$ cat config.mk
export PLATFORM = asap7
export DESIGN_NAME = bcd_digit_sequencer
export DESIGN_NICKNAME = d
export VERILOG_FILES = /design/src/rtl/bcd_pkg.sv /design/src/rtl/div10_iter.sv /design/src/rtl/bcd_digit_sequencer.sv
export SDC_FILE = /design/constraint.sdc
export NUM_CORES = 1
export LEC_CHECK = 0
export BUFFER_PORTS_ARGS = -buffer_cell BUFx4_ASAP7_75t_R
export CAP_MARGIN = 0
export CELL_PAD_IN_SITES_DETAIL_PLACEMENT = 1
export CELL_PAD_IN_SITES_GLOBAL_PLACEMENT = 1
export CORE_ASPECT_RATIO = 0.5
export CORE_MARGIN = 1
export CORE_UTILIZATION = 52
export CORNER = WC
export CTS_CLUSTER_SIZE = 25
export DETAILED_ROUTE_END_ITERATION = 8
export HOLD_SLACK_MARGIN = 2.0
export PLACE_DENSITY_LB_ADDON = 0.15
export SYNTH_ARGS = -nofsm -noshare
export SYNTH_HDL_FRONTEND = slang
export SYNTH_SLANG_ARGS = --single-unit
$ cat constraint.sdc
# times in ps, capacitances in fF
create_clock -name clk -period 680 [get_ports clk]
set_clock_uncertainty 5 [all_clocks]
set_input_delay 68 -clock clk [delete_from_list [all_inputs] [get_ports clk]]
set_output_delay 68 -clock clk [all_outputs]
set_load 2 [all_outputs]
$ cat src/rtl/bcd_pkg.sv
// ---------------------------------------------------------------------------
// bcd_pkg
// Shared constants, FSM state encoding and helper functions for the
// binary-to-BCD digit sequencer and its iterative divide-by-10 unit.
// Optional feature macro used by the sequencer: BCD_LZ_BLANK_EN.
// ---------------------------------------------------------------------------
package bcd_pkg;

    localparam int         DIGIT_W      = 4;
    localparam int         VALUE_W      = 14;
    localparam int         DIV_LAT      = 11;
    localparam logic [3:0] BCD_OVF_CODE = 4'hF;

    typedef enum logic [2:0] {
        ST_IDLE  = 3'd0,
        ST_ISSUE = 3'd1,
        ST_WAIT  = 3'd2,
        ST_STORE = 3'd3,
        ST_FIN   = 3'd4
    } bcd_state_e;

    // 10^digits - 1, the largest value that fits in 'digits' BCD digits.
    function automatic int max_val(input int digits);
        int m;
        m = 1;
        for (int i = 0; i < digits; i++) m = m * 10;
        return m - 1;
    endfunction

    // One restoring shift-subtract step of a divide-by-10.
    // r is the partial remainder (always < 10), b the next dividend bit.
    // Returns {quotient_bit, new_remainder}.
    function automatic logic [4:0] div10_step(input logic [3:0] r, input logic b);
        logic [4:0] t;
        t = {r, b};
        if (t >= 5'd10) return {1'b1, 4'(t - 5'd10)};
        else            return {1'b0, t[3:0]};
    endfunction

endpackage

$ cat src/rtl/div10_iter.sv
// ---------------------------------------------------------------------------
// div10_iter
// Iterative restoring divide-by-10 for a 14-bit operand.
//   clk    in   system clock, rising edge
//   rst    in   synchronous reset, active-high
//   start  in   one-cycle pulse; value is captured on this edge
//   value  in   14-bit dividend
//   quot   out  14-bit quotient (value / 10), valid while ready=1
//   rem    out  4-bit remainder (value % 10), valid while ready=1
//   ready  out  low for DIV_LAT cycles after start, then high and held
//
// The quotient of a 14-bit value by 10 is at most 1638, so quotient bits
// 13..11 are always zero and the top three dividend bits (<= 7) seed the
// remainder directly. The start edge also performs the step for bit 10,
// leaving DIV_LAT-1 steps for bits 9..0.
// ---------------------------------------------------------------------------
module div10_iter
    import bcd_pkg::*;
(
    input  logic               clk,
    input  logic               rst,
    input  logic               start,
    input  logic [VALUE_W-1:0] value,
    output logic [VALUE_W-1:0] quot,
    output logic [DIGIT_W-1:0] rem,
    output logic               ready
);

    logic [9:0]  dvd;     // dividend bits still to be consumed, MSB first
    logic [10:0] q_r;     // quotient bits 10..0, shifted in LSB first
    logic [3:0]  r_r;     // partial remainder
    logic [3:0]  cnt;     // steps remaining
    logic [4:0]  first_step;
    logic [4:0]  next_step;

    assign first_step = div10_step({1'b0, value[13:11]}, value[10]);
    assign next_step  = div10_step(r_r, dvd[9]);

    always_ff @(posedge clk) begin
        if (rst) begin
            dvd   <= '0;
            q_r   <= '0;
            r_r   <= '0;
            cnt   <= '0;
            ready <= 1'b0;
        end else if (start) begin
            r_r   <= first_step[3:0];
            q_r   <= {10'b0, first_step[4]};
            dvd   <= value[9:0];
            cnt   <= 4'(DIV_LAT - 1);
            ready <= 1'b0;
        end else if (cnt != 4'd0) begin
            r_r <= next_step[3:0];
            q_r <= {q_r[9:0], next_step[4]};
            dvd <= {dvd[8:0], 1'b0};
            cnt <= cnt - 4'd1;
            if (cnt == 4'd1) ready <= 1'b1;
        end
    end

    assign quot = {3'b000, q_r};
    assign rem  = r_r;

endmodule

$ cat src/rtl/bcd_digit_sequencer.sv
// ---------------------------------------------------------------------------
// bcd_digit_sequencer
// Converts a 14-bit binary value into DIGITS packed BCD digits by driving one
// shared div10_iter repeatedly: each remainder is a digit (units first) and
// each quotient becomes the next dividend.
//   clk        in   system clock, rising edge
//   rst        in   synchronous reset, active-high
//   start      in   conversion request, sampled only in IDLE
//   value      in   14-bit operand, captured on the accepted start
//   busy       out  high from the cycle after an accepted start through done
//   done       out  one-cycle pulse in the FIN cycle; digits/ovf/blank take
//                   their new values on the closing edge of that cycle
//   ovf        out  captured value > 10^DIGITS-1, held until next result
//   digits     out  packed BCD, digit 0 (units) in [3:0]; all 4'hF on ovf
//   blank      out  (only with BCD_LZ_BLANK_EN) leading-zero blank per digit
//   state_dbg  out  current FSM state (bcd_state_e encoding)
//
// Handshake: start is a level sampled on each rising edge while IDLE; any
// start seen in another state is dropped, never queued. Reset wins over start.
//
// Optional feature macro: BCD_LZ_BLANK_EN.
// ---------------------------------------------------------------------------
module bcd_digit_sequencer
    import bcd_pkg::*;
#(
    parameter int DIGITS = 4
) (
    input  logic                      clk,
    input  logic                      rst,
    input  logic                      start,
    input  logic [VALUE_W-1:0]        value,
    output logic                      busy,
    output logic                      done,
    output logic                      ovf,
    output logic [DIGIT_W*DIGITS-1:0] digits,
`ifdef BCD_LZ_BLANK_EN
    output logic [DIGITS-1:0]         blank,
`endif
    output logic [2:0]                state_dbg
);

    localparam logic [2:0] S_IDLE  = ST_IDLE;
    localparam logic [2:0] S_ISSUE = ST_ISSUE;
    localparam logic [2:0] S_WAIT  = ST_WAIT;
    localparam logic [2:0] S_STORE = ST_STORE;
    localparam logic [2:0] S_FIN   = ST_FIN;

    localparam logic [VALUE_W-1:0] MAXVAL = VALUE_W'(max_val(DIGITS));
    localparam logic [1:0]         K_LAST = 2'(DIGITS - 1);

    logic [2:0]                state;
    logic [VALUE_W-1:0]        work;
    logic [1:0]                k;
    logic [DIGIT_W*DIGITS-1:0] shadow;
    logic                      ovf_n;

    logic                      div_start;
    logic [VALUE_W-1:0]        div_quot;
    logic [DIGIT_W-1:0]        div_rem;
    logic                      div_ready;

    assign div_start = (state == S_ISSUE);

    div10_iter u_div (
        .clk   (clk),
        .rst   (rst),
        .start (div_start),
        .value (work),
        .quot  (div_quot),
        .rem   (div_rem),
        .ready (div_ready)
    );

`ifdef BCD_LZ_BLANK_EN
    // Digit i blanks when it and every higher digit are zero; the units digit
    // never blanks so a zero value still shows "0". Nothing blanks on ovf.
    logic [DIGITS-1:0] blank_n;
    logic              higher_zero;

    always_comb begin
        blank_n     = '0;
        higher_zero = 1'b1;
        for (int i = DIGITS - 1; i >= 1; i--) begin
            higher_zero = higher_zero && (shadow[DIGIT_W*i +: DIGIT_W] == 4'd0);
            blank_n[i]  = higher_zero && !ovf_n;
        end
    end
`endif

    always_ff @(posedge clk) begin
        if (rst) begin
            state  <= S_IDLE;
            work   <= '0;
            k      <= '0;
            shadow <= '0;
            ovf_n  <= 1'b0;
            digits <= '0;
            ovf    <= 1'b0;
`ifdef BCD_LZ_BLANK_EN
            blank  <= '0;
`endif
        end else begin
            case (state)
                S_IDLE: begin
                    if (start) begin
                        work  <= value;
                        k     <= '0;
                        ovf_n <= (value > MAXVAL);
                        state <= S_ISSUE;
                    end
                end
                S_ISSUE: state <= S_WAIT;
                S_WAIT: begin
                    if (div_ready) state <= S_STORE;
                end
                S_STORE: begin
                    shadow[DIGIT_W*k +: DIGIT_W] <= div_rem;
                    work <= div_quot;
                    if (k == K_LAST) begin
                        state <= S_FIN;
                    end else begin
                        k     <= k + 2'd1;
                        state <= S_ISSUE;
                    end
                end
                S_FIN: begin
                    // Full conversion always runs; on overflow the digits
                    // computed are discarded in favour of the marker code.
                    digits <= ovf_n ? {DIGITS{BCD_OVF_CODE}} : shadow;
                    ovf    <= ovf_n;
`ifdef BCD_LZ_BLANK_EN
                    blank  <= blank_n;
`endif
                    state  <= S_IDLE;
                end
                default: state <= S_IDLE;
            endcase
        end
    end

    assign busy      = (state != S_IDLE);
    assign done      = (state == S_FIN);
    assign state_dbg = state;

endmodule

* Word level (Yosys, flattened, before mapping) *
Cells that the tools add are included.

word-level totals
  word-level logic and storage cells = 65
  flip-flop bits (word level) = 83
  output and inout bits = 22

cells by class
  reduce and logical (&&, ||, !) cells = 11
  multiplexer cells = 21
  order comparisons = 3
  eq/ne operators = 9
  shift-type cells = 2
  add/subtract/negate cells = 5

operator list
  kind                       count
  $neg A4 Y34                1
  $shift A4 B34 Y16 const A  1
  $shiftx A4 B34 Y16         1
  $pmux W14 S2               1
  $mux W10                   2
  $bwmux W16                 1
  $mux W16                   1
  $mux W4                    4
  $gt A14 B14 Y1 const B     1
  $mux W14                   1
  $pmux W3 S4                1
  $mux W5                    2
  $mux W3                    3
  $reduce_and A2 Y1          4
  $sub A4 B4 Y4 const B      2
  $eq A3 B2 Y1 const B       2
  $ge A5 B4 Y1 const B       1
  $eq A4 B1 Y1 const B       1
  $ge A4 B4 Y1 const B       1
  $mux W2                    2
  $ne A2 B2 Y1 const B       2
  $pmux W2 S2                1
  $reduce_bool A2 Y1         2
  $reduce_bool A4 Y1         1
  other kinds (11)           12

* Logic depth before layout (Yosys ltp) *
Gate-level depths: netlist (run 1).

  word-level depth = 4
  mapped depth = 8
  depth with buffers taken out = 5

* Modules after synthesis *
A second synthesis (run 1) with hierarchy kept.

second synthesis, totals
  cell total of the unflattened synthesis = 478
  area, all modules = 59.968 um^2

by module, submodules not included
  module               area each (um^2)  times used  cells each  sequential area each (um^2)
  bcd_digit_sequencer  36.683            1           283         15.455
  div10_iter           23.284            1           195         8.748

* Worst setup path after synthesis (run 1) *
Ideal clock, no wire load.

  path type = register -> register
  start point = register u_div.cnt[2]
  end point = register u_div.q_r[10]
  stages on the path, launching flop included = 7
  arrival = 324.7 ps
  path buffers = 3
  setup slack = 320.5 ps
  data required time = 645.2 ps
  path through = DFFHQNx1 -> AND4x1 -> BUFx6f -> BUFx3 -> OR3x1 -> BUFx3 -> OAI22x1

between the ends
  cells in the longest elaborated chain, start to end = 1

RTL lines
  item                    RTL line          text
  from (decl)             div10_iter.sv:32  logic [3:0] cnt;
  from (signal assigned)  div10_iter.sv:50  cnt <= 4'(DIV_LAT - 1);
  from (signal assigned)  div10_iter.sv:56  cnt <= cnt - 4'd1;
  $reduce_bool A4 Y1      div10_iter.sv:52  end else if (cnt != 4'd0) begin
  to (signal assigned)    div10_iter.sv:48  q_r <= {10'b0, first_step[4]};
  to (signal assigned)    div10_iter.sv:54  q_r <= {q_r[9:0], next_step[4]};
  to (decl)               div10_iter.sv:30  logic [10:0] q_r;

No other way between the ends.
A chain may end at the register's enable or synchronous reset.

* Worst setup path after layout (run 1) *
  start point = register state[1] (netlist: state_dbg[1])
  end point = output done

between the ends
  cells in the longest elaborated chain, start to end = 1

RTL lines
  item                    RTL line                    text
  from (decl)             bcd_digit_sequencer.sv:51   logic [2:0] state;
  from (signal assigned)  bcd_digit_sequencer.sv:92   state <= S_IDLE;
  from (signal assigned)  bcd_digit_sequencer.sv:109  state <= S_ISSUE;
  from (signal assigned)  bcd_digit_sequencer.sv:112  S_ISSUE: state <= S_WAIT;
  $eq A3 B3 Y1            bcd_digit_sequencer.sv:142  assign done = (state == S_FIN);
  to (decl)               bcd_digit_sequencer.sv:33   output logic done,

No other way between the ends.

==> out/summary.txt, run 1 <==
CTS root buffer -> BUFx4
Crit Path Class -> flip-flop to output port
GP Congestion -> 0.5581
via count -> 3535
Worst path depth -> 4
Max-Cap Viols -> 0
height of the die -> 9.365 um
number of global-route vias before repair -> 3487
gr ovfl total -> 0
Mapped Cells -> 408
Main synth FF type -> DFFHQNx1
DP Cell Count -> 456
worst r2r src -> state_dbg[1]
Die ar. -> 156.7 um2
setup TNS -> 0 ps
largest delay contributor family on the critical path -> flip-flops
Skew-Pair Late Insertion Delay -> 93 ps
CP max-delay cell -> DFFHQNx1
Peak VDD IR -> 1.523 mV
WP data required -> 607 ps
Layout Utilization -> 57.66%
die extent in x -> 16.73 um
critical path endpoint -> done
area fraction of the dominant cell type after synthesis -> 42.91%
reg2reg end -> u_div.dvd[0]
clk buf depth -> 2
Initial Util -> 54.71%
Area after DPL -> 58.10 um2
FP Rows -> 26
M4 wire len -> 58 um
Yosys reg bits -> 83
Top-Level Pins -> 39
filler instances -> 699
post-DP HPWL -> 689.3 um
Final Hold Fails -> 0
worst slew pin tran -> 247.6 ps
crit end category -> output port
hold_buf cts -> 0
max layer used -> M5
FFs w/ async S/R, synth -> 0%
DRT iter0 DRCs -> 96
final setup violation count -> 0
Global Route Usage Sum -> 8.011%
Post-Syn Nets -> 425
Slew HR -> 22.61%
Clock Pin Slew Worst Setup and Hold Paths -> 38 ps
post-cts resize count -> 0
M3 Wirelength -> 487 um
Setup Fix Bufs, Post-CTS -> 0
core area -> 103.1 um2
# DRC -> 0
area leader, netlist -> DFFHQNx1
# diodes -> 0
Period minus WS final -> 499.3 ps
mapped cell area -> 56.41 um2
pwr dens -> 5386 nW/um2
period utilisation layout -> 73.42%
slowest stage delay, CP -> 132 ps
crit-path cells -> INVx2, OR3x1, INVx5, BUFx4
top cells by area, synth -> DFFHQNx1 43%, AOI211x1 9.9%, OA211x2 7.4%, NAND2x1 5.3%, AND3x1 4.2%
synth warn -> 1
H-tree levels -> 3
synth unique cells -> 31
Syn-to-layout area delta -> 5.402%
port bufs -> 38
worst reg2reg setup slack -> 203 ps
Vias/cell -> 7.505
average size of a mapped cell -> 0.1383 um2
Startpoint Class -> flip-flop
critical path startpoint -> state_dbg[1]
First-pass DRT Iterations -> 4
hold_sp -> value[13]
share of cells above drive strength 1 -> 32.94%
LEAKAGE -> 745.7 nW
Inserted Clock Buffers -> 9
status -> finished clean
first-pass GRT wire length -> 1625 um
crit path DAT -> 426 ps
CTS tree -> done
Worst Path Buf+Inv -> 3
Max FO, Critical Path -> 19
max frequency -> 2003 MHz
total power -> 0.3203 mW
RSZ-0062 raised after global routing -> false
wire length on M2 -> 404 um
Hold/Removal Path Class -> primary input to flip-flop
largest net degree at the start of global routing -> 42
non-filler cells, final -> 471
Avg WL per Cell -> 2.076 um
DRT antenna net count -> 0
Final Max Slew Viols -> 0
Clock Sinks -> 83
reg2reg path depth -> 5
Final #Nets -> 432
aggregate routed wire length -> 978 um
sequential area share after synthesis -> 42.91%
Final Cell Area -> 59.46 um2
-- layer usage --
layer  vias to the layer above  GRT usage (%)
M7                           -              0
M6                           0              0
M5                           0          1.983
M4                          32          2.849
M3                         127          16.74
M2                        1967          17.19
M1                        1409              -
-- worst min-delay path by stage --
stage                     to  slack [ps]  cells past startpoint
2_1_floorplan  u_div.q_r[10]          74                      1
3_3_place_gp   u_div.q_r[10]          79                      1
3_5_place_dp       shadow[3]          80                      1
4_1_cts             work[13]          24                      3
5_1_grt             work[13]          21                      3
6_report            work[13]          25                      3
-- placed cells by master (no fill, tap or decap) --
cell type / instances
OA21x2: 15
OR3x1: 9
AO22x1: 1
BUFx2: 5
AOI21x1: 5
AND2x2: 9
XNOR2x2: 2
AO31x2: 1
INVx3: 5
BUFx4: 47
NAND2x1: 34
INVx4: 2
AOI211x1: 32
NOR2x1: 16
AND4x2: 1
XOR2x2: 1
OA211x2: 36
AO32x1: 2
OAI22x1: 11
INVx2: 1
AO21x1: 9
DFFHQNx1: 83
AND3x1: 27
INVx1: 41
INVx5: 1
OAI21x1: 1
AO221x1: 1
AND4x1: 5
OR5x1: 3
OR2x2: 12
OR4x1: 1
-- layout make-up --
class | instances | area, um2 | share of cell area [%]
Inverter | 45 | 2.129 | 3.580
Clock buffer | 10 | 0.9914 | 1.667
Tap cell | 52 | 1.516 | 2.550
Clock inverter | 5 | 0.3645 | 0.6130
Sequential cell | 83 | 24.20 | 40.71
Multi-Input combinational cell | 234 | 26.08 | 43.87
Timing Repair Buffer | 42 | 4.170 | 7.013
-- synth_stat cells (11+ instances only) --
cell      number
AND3x1        27
AOI211x1      32
BUFx2         30
DFFHQNx1      83
INVx1         41
NAND2x1       34
NOR2x1        16
OA211x2       36
OA21x2        15
OAI22x1       11
OR2x2         12
-- logic make-up (layout without fill, tap and decap cells) --
kind of cell              count (synthesis)  count (layout)  synth area share [%]
and+or+nand+nor                         117             117                 18.51
AOI/OAI and AO/OA                       114             114                 26.88
buffers and inverters                    91             102                 10.86
DFF                                      83              83                 42.91
xor gates and xnor gates                  3               3                0.8529
-- power breakdown --
part           total (mW)  leakage (nW)  switching, mW  internal [mW]
clock              0.0600          21.1         0.0377         0.0222
sequential          0.153           215         0.0132          0.140
combinational       0.107           509         0.0493         0.0575
total               0.320           746          0.100          0.219
-- per-stage QoR --
stage               hold slack, ps  worst slack (ps)
floorplan                    74.30             320.5
global placement             78.92             222.0
detailed placement           79.87             211.0
CTS                          23.94             183.9
global route                 21.41             165.8
finish                       24.85             180.7
-- state kept, by name, indices dropped and copies added, names as in the netlist --
name,count
digits,16
k,2
ovf,1
ovf_n,1
shadow,16
state_dbg,3
u_div.cnt,4
u_div.dvd,10
u_div.q_r,11
u_div.ready,1
u_div.rem,4
work,14
-- tightest hold or removal path, cell delays in order --
cell and delay (ps):
BUFx4 34, NAND2x1 25, AOI21x1 18
No activity file was read; power rests on OpenSTA's default activity.
==> run 2: changes to the inputs <==
--- a/config.mk
+++ b/config.mk
@@ -5,13 +5,14 @@
 export SDC_FILE = /design/constraint.sdc
 export NUM_CORES = 1
 export LEC_CHECK = 0
+export ABC_AREA = 1
 export BUFFER_PORTS_ARGS = -buffer_cell BUFx4_ASAP7_75t_R
 export CAP_MARGIN = 0
 export CELL_PAD_IN_SITES_DETAIL_PLACEMENT = 1
 export CELL_PAD_IN_SITES_GLOBAL_PLACEMENT = 1
 export CORE_ASPECT_RATIO = 0.5
 export CORE_MARGIN = 1
-export CORE_UTILIZATION = 52
+export CORE_UTILIZATION = 43
 export CORNER = WC
 export CTS_CLUSTER_SIZE = 25
 export DETAILED_ROUTE_END_ITERATION = 8
==> constraint.sdc (replaced) <==
# times in ps, capacitances in fF
create_clock -name clk -period 445 [get_ports clk]
set_clock_uncertainty 5 [all_clocks]
set_input_delay 44.5 -clock clk [delete_from_list [all_inputs] [get_ports clk]]
set_output_delay 44.5 -clock clk [all_outputs]
set_load 2 [all_outputs]
==> out/summary.txt, run 2 <==
max frequency -> 2490 MHz
Final #Nets -> 545 (was 432)
Top-Level Pins -> 39 (unchanged)
Initial Util -> 43.83% (was 54.71%)
First-pass DRT Iterations -> 2 (was 4)
synth warn -> 1 (unchanged)
clk buf depth -> 2 (unchanged)
Peak VDD IR -> 2.701 mV (was 1.523 mV)
Skew-Pair Late Insertion Delay -> 93 ps (about the same)
height of the die -> 10.52 um (was 9.365 um)
GP Congestion -> 0.5240 (was 0.5581)
Worst Hold Depth -> 4 (was 3)
core area -> 142.4 um2 (was 103.1 um2)
CTS tree -> done (unchanged)
commonest cells after routing, fill and taps aside -> 82 x DFFHQNx1, 71 x INVx1, 62 x AOI21x1 (was 83 x DFFHQNx1, 47 x BUFx4, 41 x INVx1)
port bufs -> 38 (unchanged)
pwr dens -> 8427 nW/um2 (was 5386 nW/um2)
most common cell after layout, fill and taps aside -> DFFHQNx1 (unchanged)
reg2reg end -> work[3] (was u_div.dvd[0])
area leader, netlist -> DFFHQNx1 (unchanged)
average size of a mapped cell -> 0.1284 um2 (was 0.1383 um2)
sequential area share after synthesis -> 38.79% (was 42.91%)
filler instances -> 950 (was 699)
register area -> 24.22 um2 (was 24.20 um2)
reg2reg path depth -> 7 (was 5)
Largest regs -> digits x16, shadow x16, work x14 (unchanged)
Vias/cell -> 6.613 (was 7.505)
Final Cell Area -> 69.24 um2 (was 59.46 um2)
final setup violation count -> 0 (unchanged)
worst slew pin tran -> 222.7 ps (was 247.6 ps)
status -> finished clean (unchanged)
worst r2r src -> state_dbg[0] (was state_dbg[1])
Main synth FF type -> DFFHQNx1 (unchanged)
# diodes -> 0 (unchanged)
Crit Path Class -> flip-flop to output port (unchanged)
share of cells above drive strength 1 -> 29.70% (was 32.94%)
CTS root buffer -> BUFx4 (unchanged)
Final Hold Fails -> 0 (unchanged)
FFs w/ async S/R, synth -> 0% (unchanged)
Synth top cells by count -> 83 x DFFHQNx1, 72 x INVx1, 62 x AOI21x1 (was 83 x DFFHQNx1, 41 x INVx1, 36 x OA211x2)
post-DP HPWL -> 810.3 um (was 689.3 um)
largest net degree at the start of global routing -> 24 (was 42)
crit end category -> output port (unchanged)
Syn-to-layout area delta -> 10.96% (was 5.402%)
top cells by area, synth -> DFFHQNx1 39%, AOI21x1 12%, OA21x2 6.7%, INVx1 5.0%, NOR2x1 5.0% (was DFFHQNx1 43%, AOI211x1 9.9%, OA211x2 7.4%, NAND2x1 5.3%, AND3x1 4.2%)
final hold slack -> 16.04 ps (was 24.85 ps)
non-filler cells, final -> 594 (was 471)
gr ovfl total -> 0 (unchanged)
total power -> 0.5835 mW (was 0.3203 mW)
Die ar. -> 200.2 um2 (was 156.7 um2)
Yosys reg bits -> 83 (unchanged)
Max-Cap Viols -> 0 (unchanged)
area fraction of the dominant cell type after synthesis -> 38.79% (was 42.91%)
first-pass GRT wire length -> 1813 um (was 1625 um)
Period minus WS final -> 401.6 ps
Avg WL per Cell -> 1.840 um (was 2.076 um)
FP Rows -> 31 (was 26)
Layout Utilization -> 48.63% (was 57.66%)
WP data required -> 396 ps (was 607 ps)
Startpoint Class -> flip-flop (unchanged)
Inserted Clock Buffers -> 9 (unchanged)
DP Cell Count -> 572 (was 456)
Clock Pin Slew Worst Setup and Hold Paths -> 39 ps (was 38 ps)
RSZ-0062 raised after global routing -> false (unchanged)
die extent in x -> 19.04 um (was 16.73 um)
DRT antenna net count -> 0 (unchanged)
Slew HR -> 30.42% (was 22.61%)
aggregate routed wire length -> 1093 um (was 978 um)
Post-Syn Nets -> 503 (was 425)
synth unique cells -> 28 (was 31)
Clock Sinks -> 83 (unchanged)
setup TNS -> 0 ps (unchanged)
# DRC -> 0 (unchanged)
worst reg2reg setup slack -> 47 ps (was 203 ps)
DRT iter0 DRCs -> 79 (was 96)
Global Route Usage Sum -> 7.071% (was 8.011%)
WHS Endpoint -> work[5] (was work[13])
LEAKAGE -> 891.7 nW (was 745.7 nW)
Max FO, Critical Path -> 11 (was 19)
period utilisation layout -> 90.25%
via count -> 3928 (was 3535)
crit path DAT -> 352 ps (was 426 ps)
Area after DPL -> 66.51 um2 (was 58.10 um2)
number of global-route vias before repair -> 3850 (was 3487)
H-tree levels -> 3 (unchanged)
cell with the most instances after synthesis -> DFFHQNx1 (unchanged)
mapped cell area -> 62.40 um2 (was 56.41 um2)
hold_sp -> value[5] (was value[13])
Final Max Slew Viols -> 0 (unchanged)
multi-input logic area -> 31.93 um2 (was 26.08 um2)
Mapped Cells -> 486 (was 408)
Final WS setup -> 43.38 ps (was 180.7 ps)
DP Worst Slack -> 42.72 ps (was 211.0 ps)
Hold/Removal Path Class -> primary input to flip-flop (unchanged)
run 2: cell count changes after synthesis, moves of 14 or more:
| cell | change |
|---|---|
| AND3x1 | -23 |
| AOI211x1 | -20 |
| AOI21x1 | +57 |
| BUFx2 | -14 |
| INVx1 | +31 |
| NOR2x1 | +20 |
| OA211x2 | -36 |
| OA21x2 | +26 |
| OAI21x1 | +21 |
| OR3x1 | +15 |
run 2: layout make-up:
| cell class | instances | share of cell area (%) |
|---|---|---|
| multi-input combinational | 298 | 46.11 |
| sequential | 83 | 34.98 |
| inverter | 75 | 4.843 |
| clock inverter | 1 | 0.1474 |
| timing repair buffer | 61 | 8.360 |
| tap | 62 | 2.611 |
| clock buffer | 14 | 2.948 |
run 2: layer usage:
layer / wire length (um) / track usage, %
M2: 498 / 16.21
M3: 517 / 13.92
M4: 54 / 2.697
M5: 22 / 1.525
M6: 0 / 0
M7: 0 / 0
run 2: logic make-up (layout without fill, tap and decap cells):
group	after synthesis	after routing	synth area share, %
AO/OA/AOI/OAI	159	159	28.95
AND/OR/NAND/NOR	137	137	21.61
buffers and inverters	105	151	10.14
flip-flops	83	83	38.79
XOR/XNOR	2	2	0.5140
run 2: how the worst max path moves through the flow:
stage	startpoint	end	slack [ps]	cells past startpoint
6_report	state_dbg[0]	done	43	4
5_1_grt	state_dbg[0]	done	28	4
4_1_cts	state_dbg[0]	done	10	4
3_5_place_dp	state_dbg[1]	digits[1]	43	6
3_3_place_gp	state_dbg[1]	work[10]	50	6
2_1_floorplan	state_dbg[2]	u_div.dvd[5]	103	6
run 2: critical path, stage by stage (launching register included):
cell and delay, ps:
DFFHQNx2 103, BUFx6f 41, NAND2x2 24, NOR2x2 35, BUFx4 54
run 2: timing repair:
action | in CTS | in global routing
endpoints found under the hold margin | 7 | 0
hold buffers | 3 | 0
setup endpoints to repair | 1 | 1
pin swaps | 0 | 1
setup buffers | 2 | 3
gates resized for setup | 3 | 0
run 2: where the power goes:
part | total, mW | internal (mW) | switching [mW]
Clock | 0.130 | 0.0710 | 0.0587
Sequential | 0.249 | 0.222 | 0.0267
Combinational | 0.205 | 0.0791 | 0.125
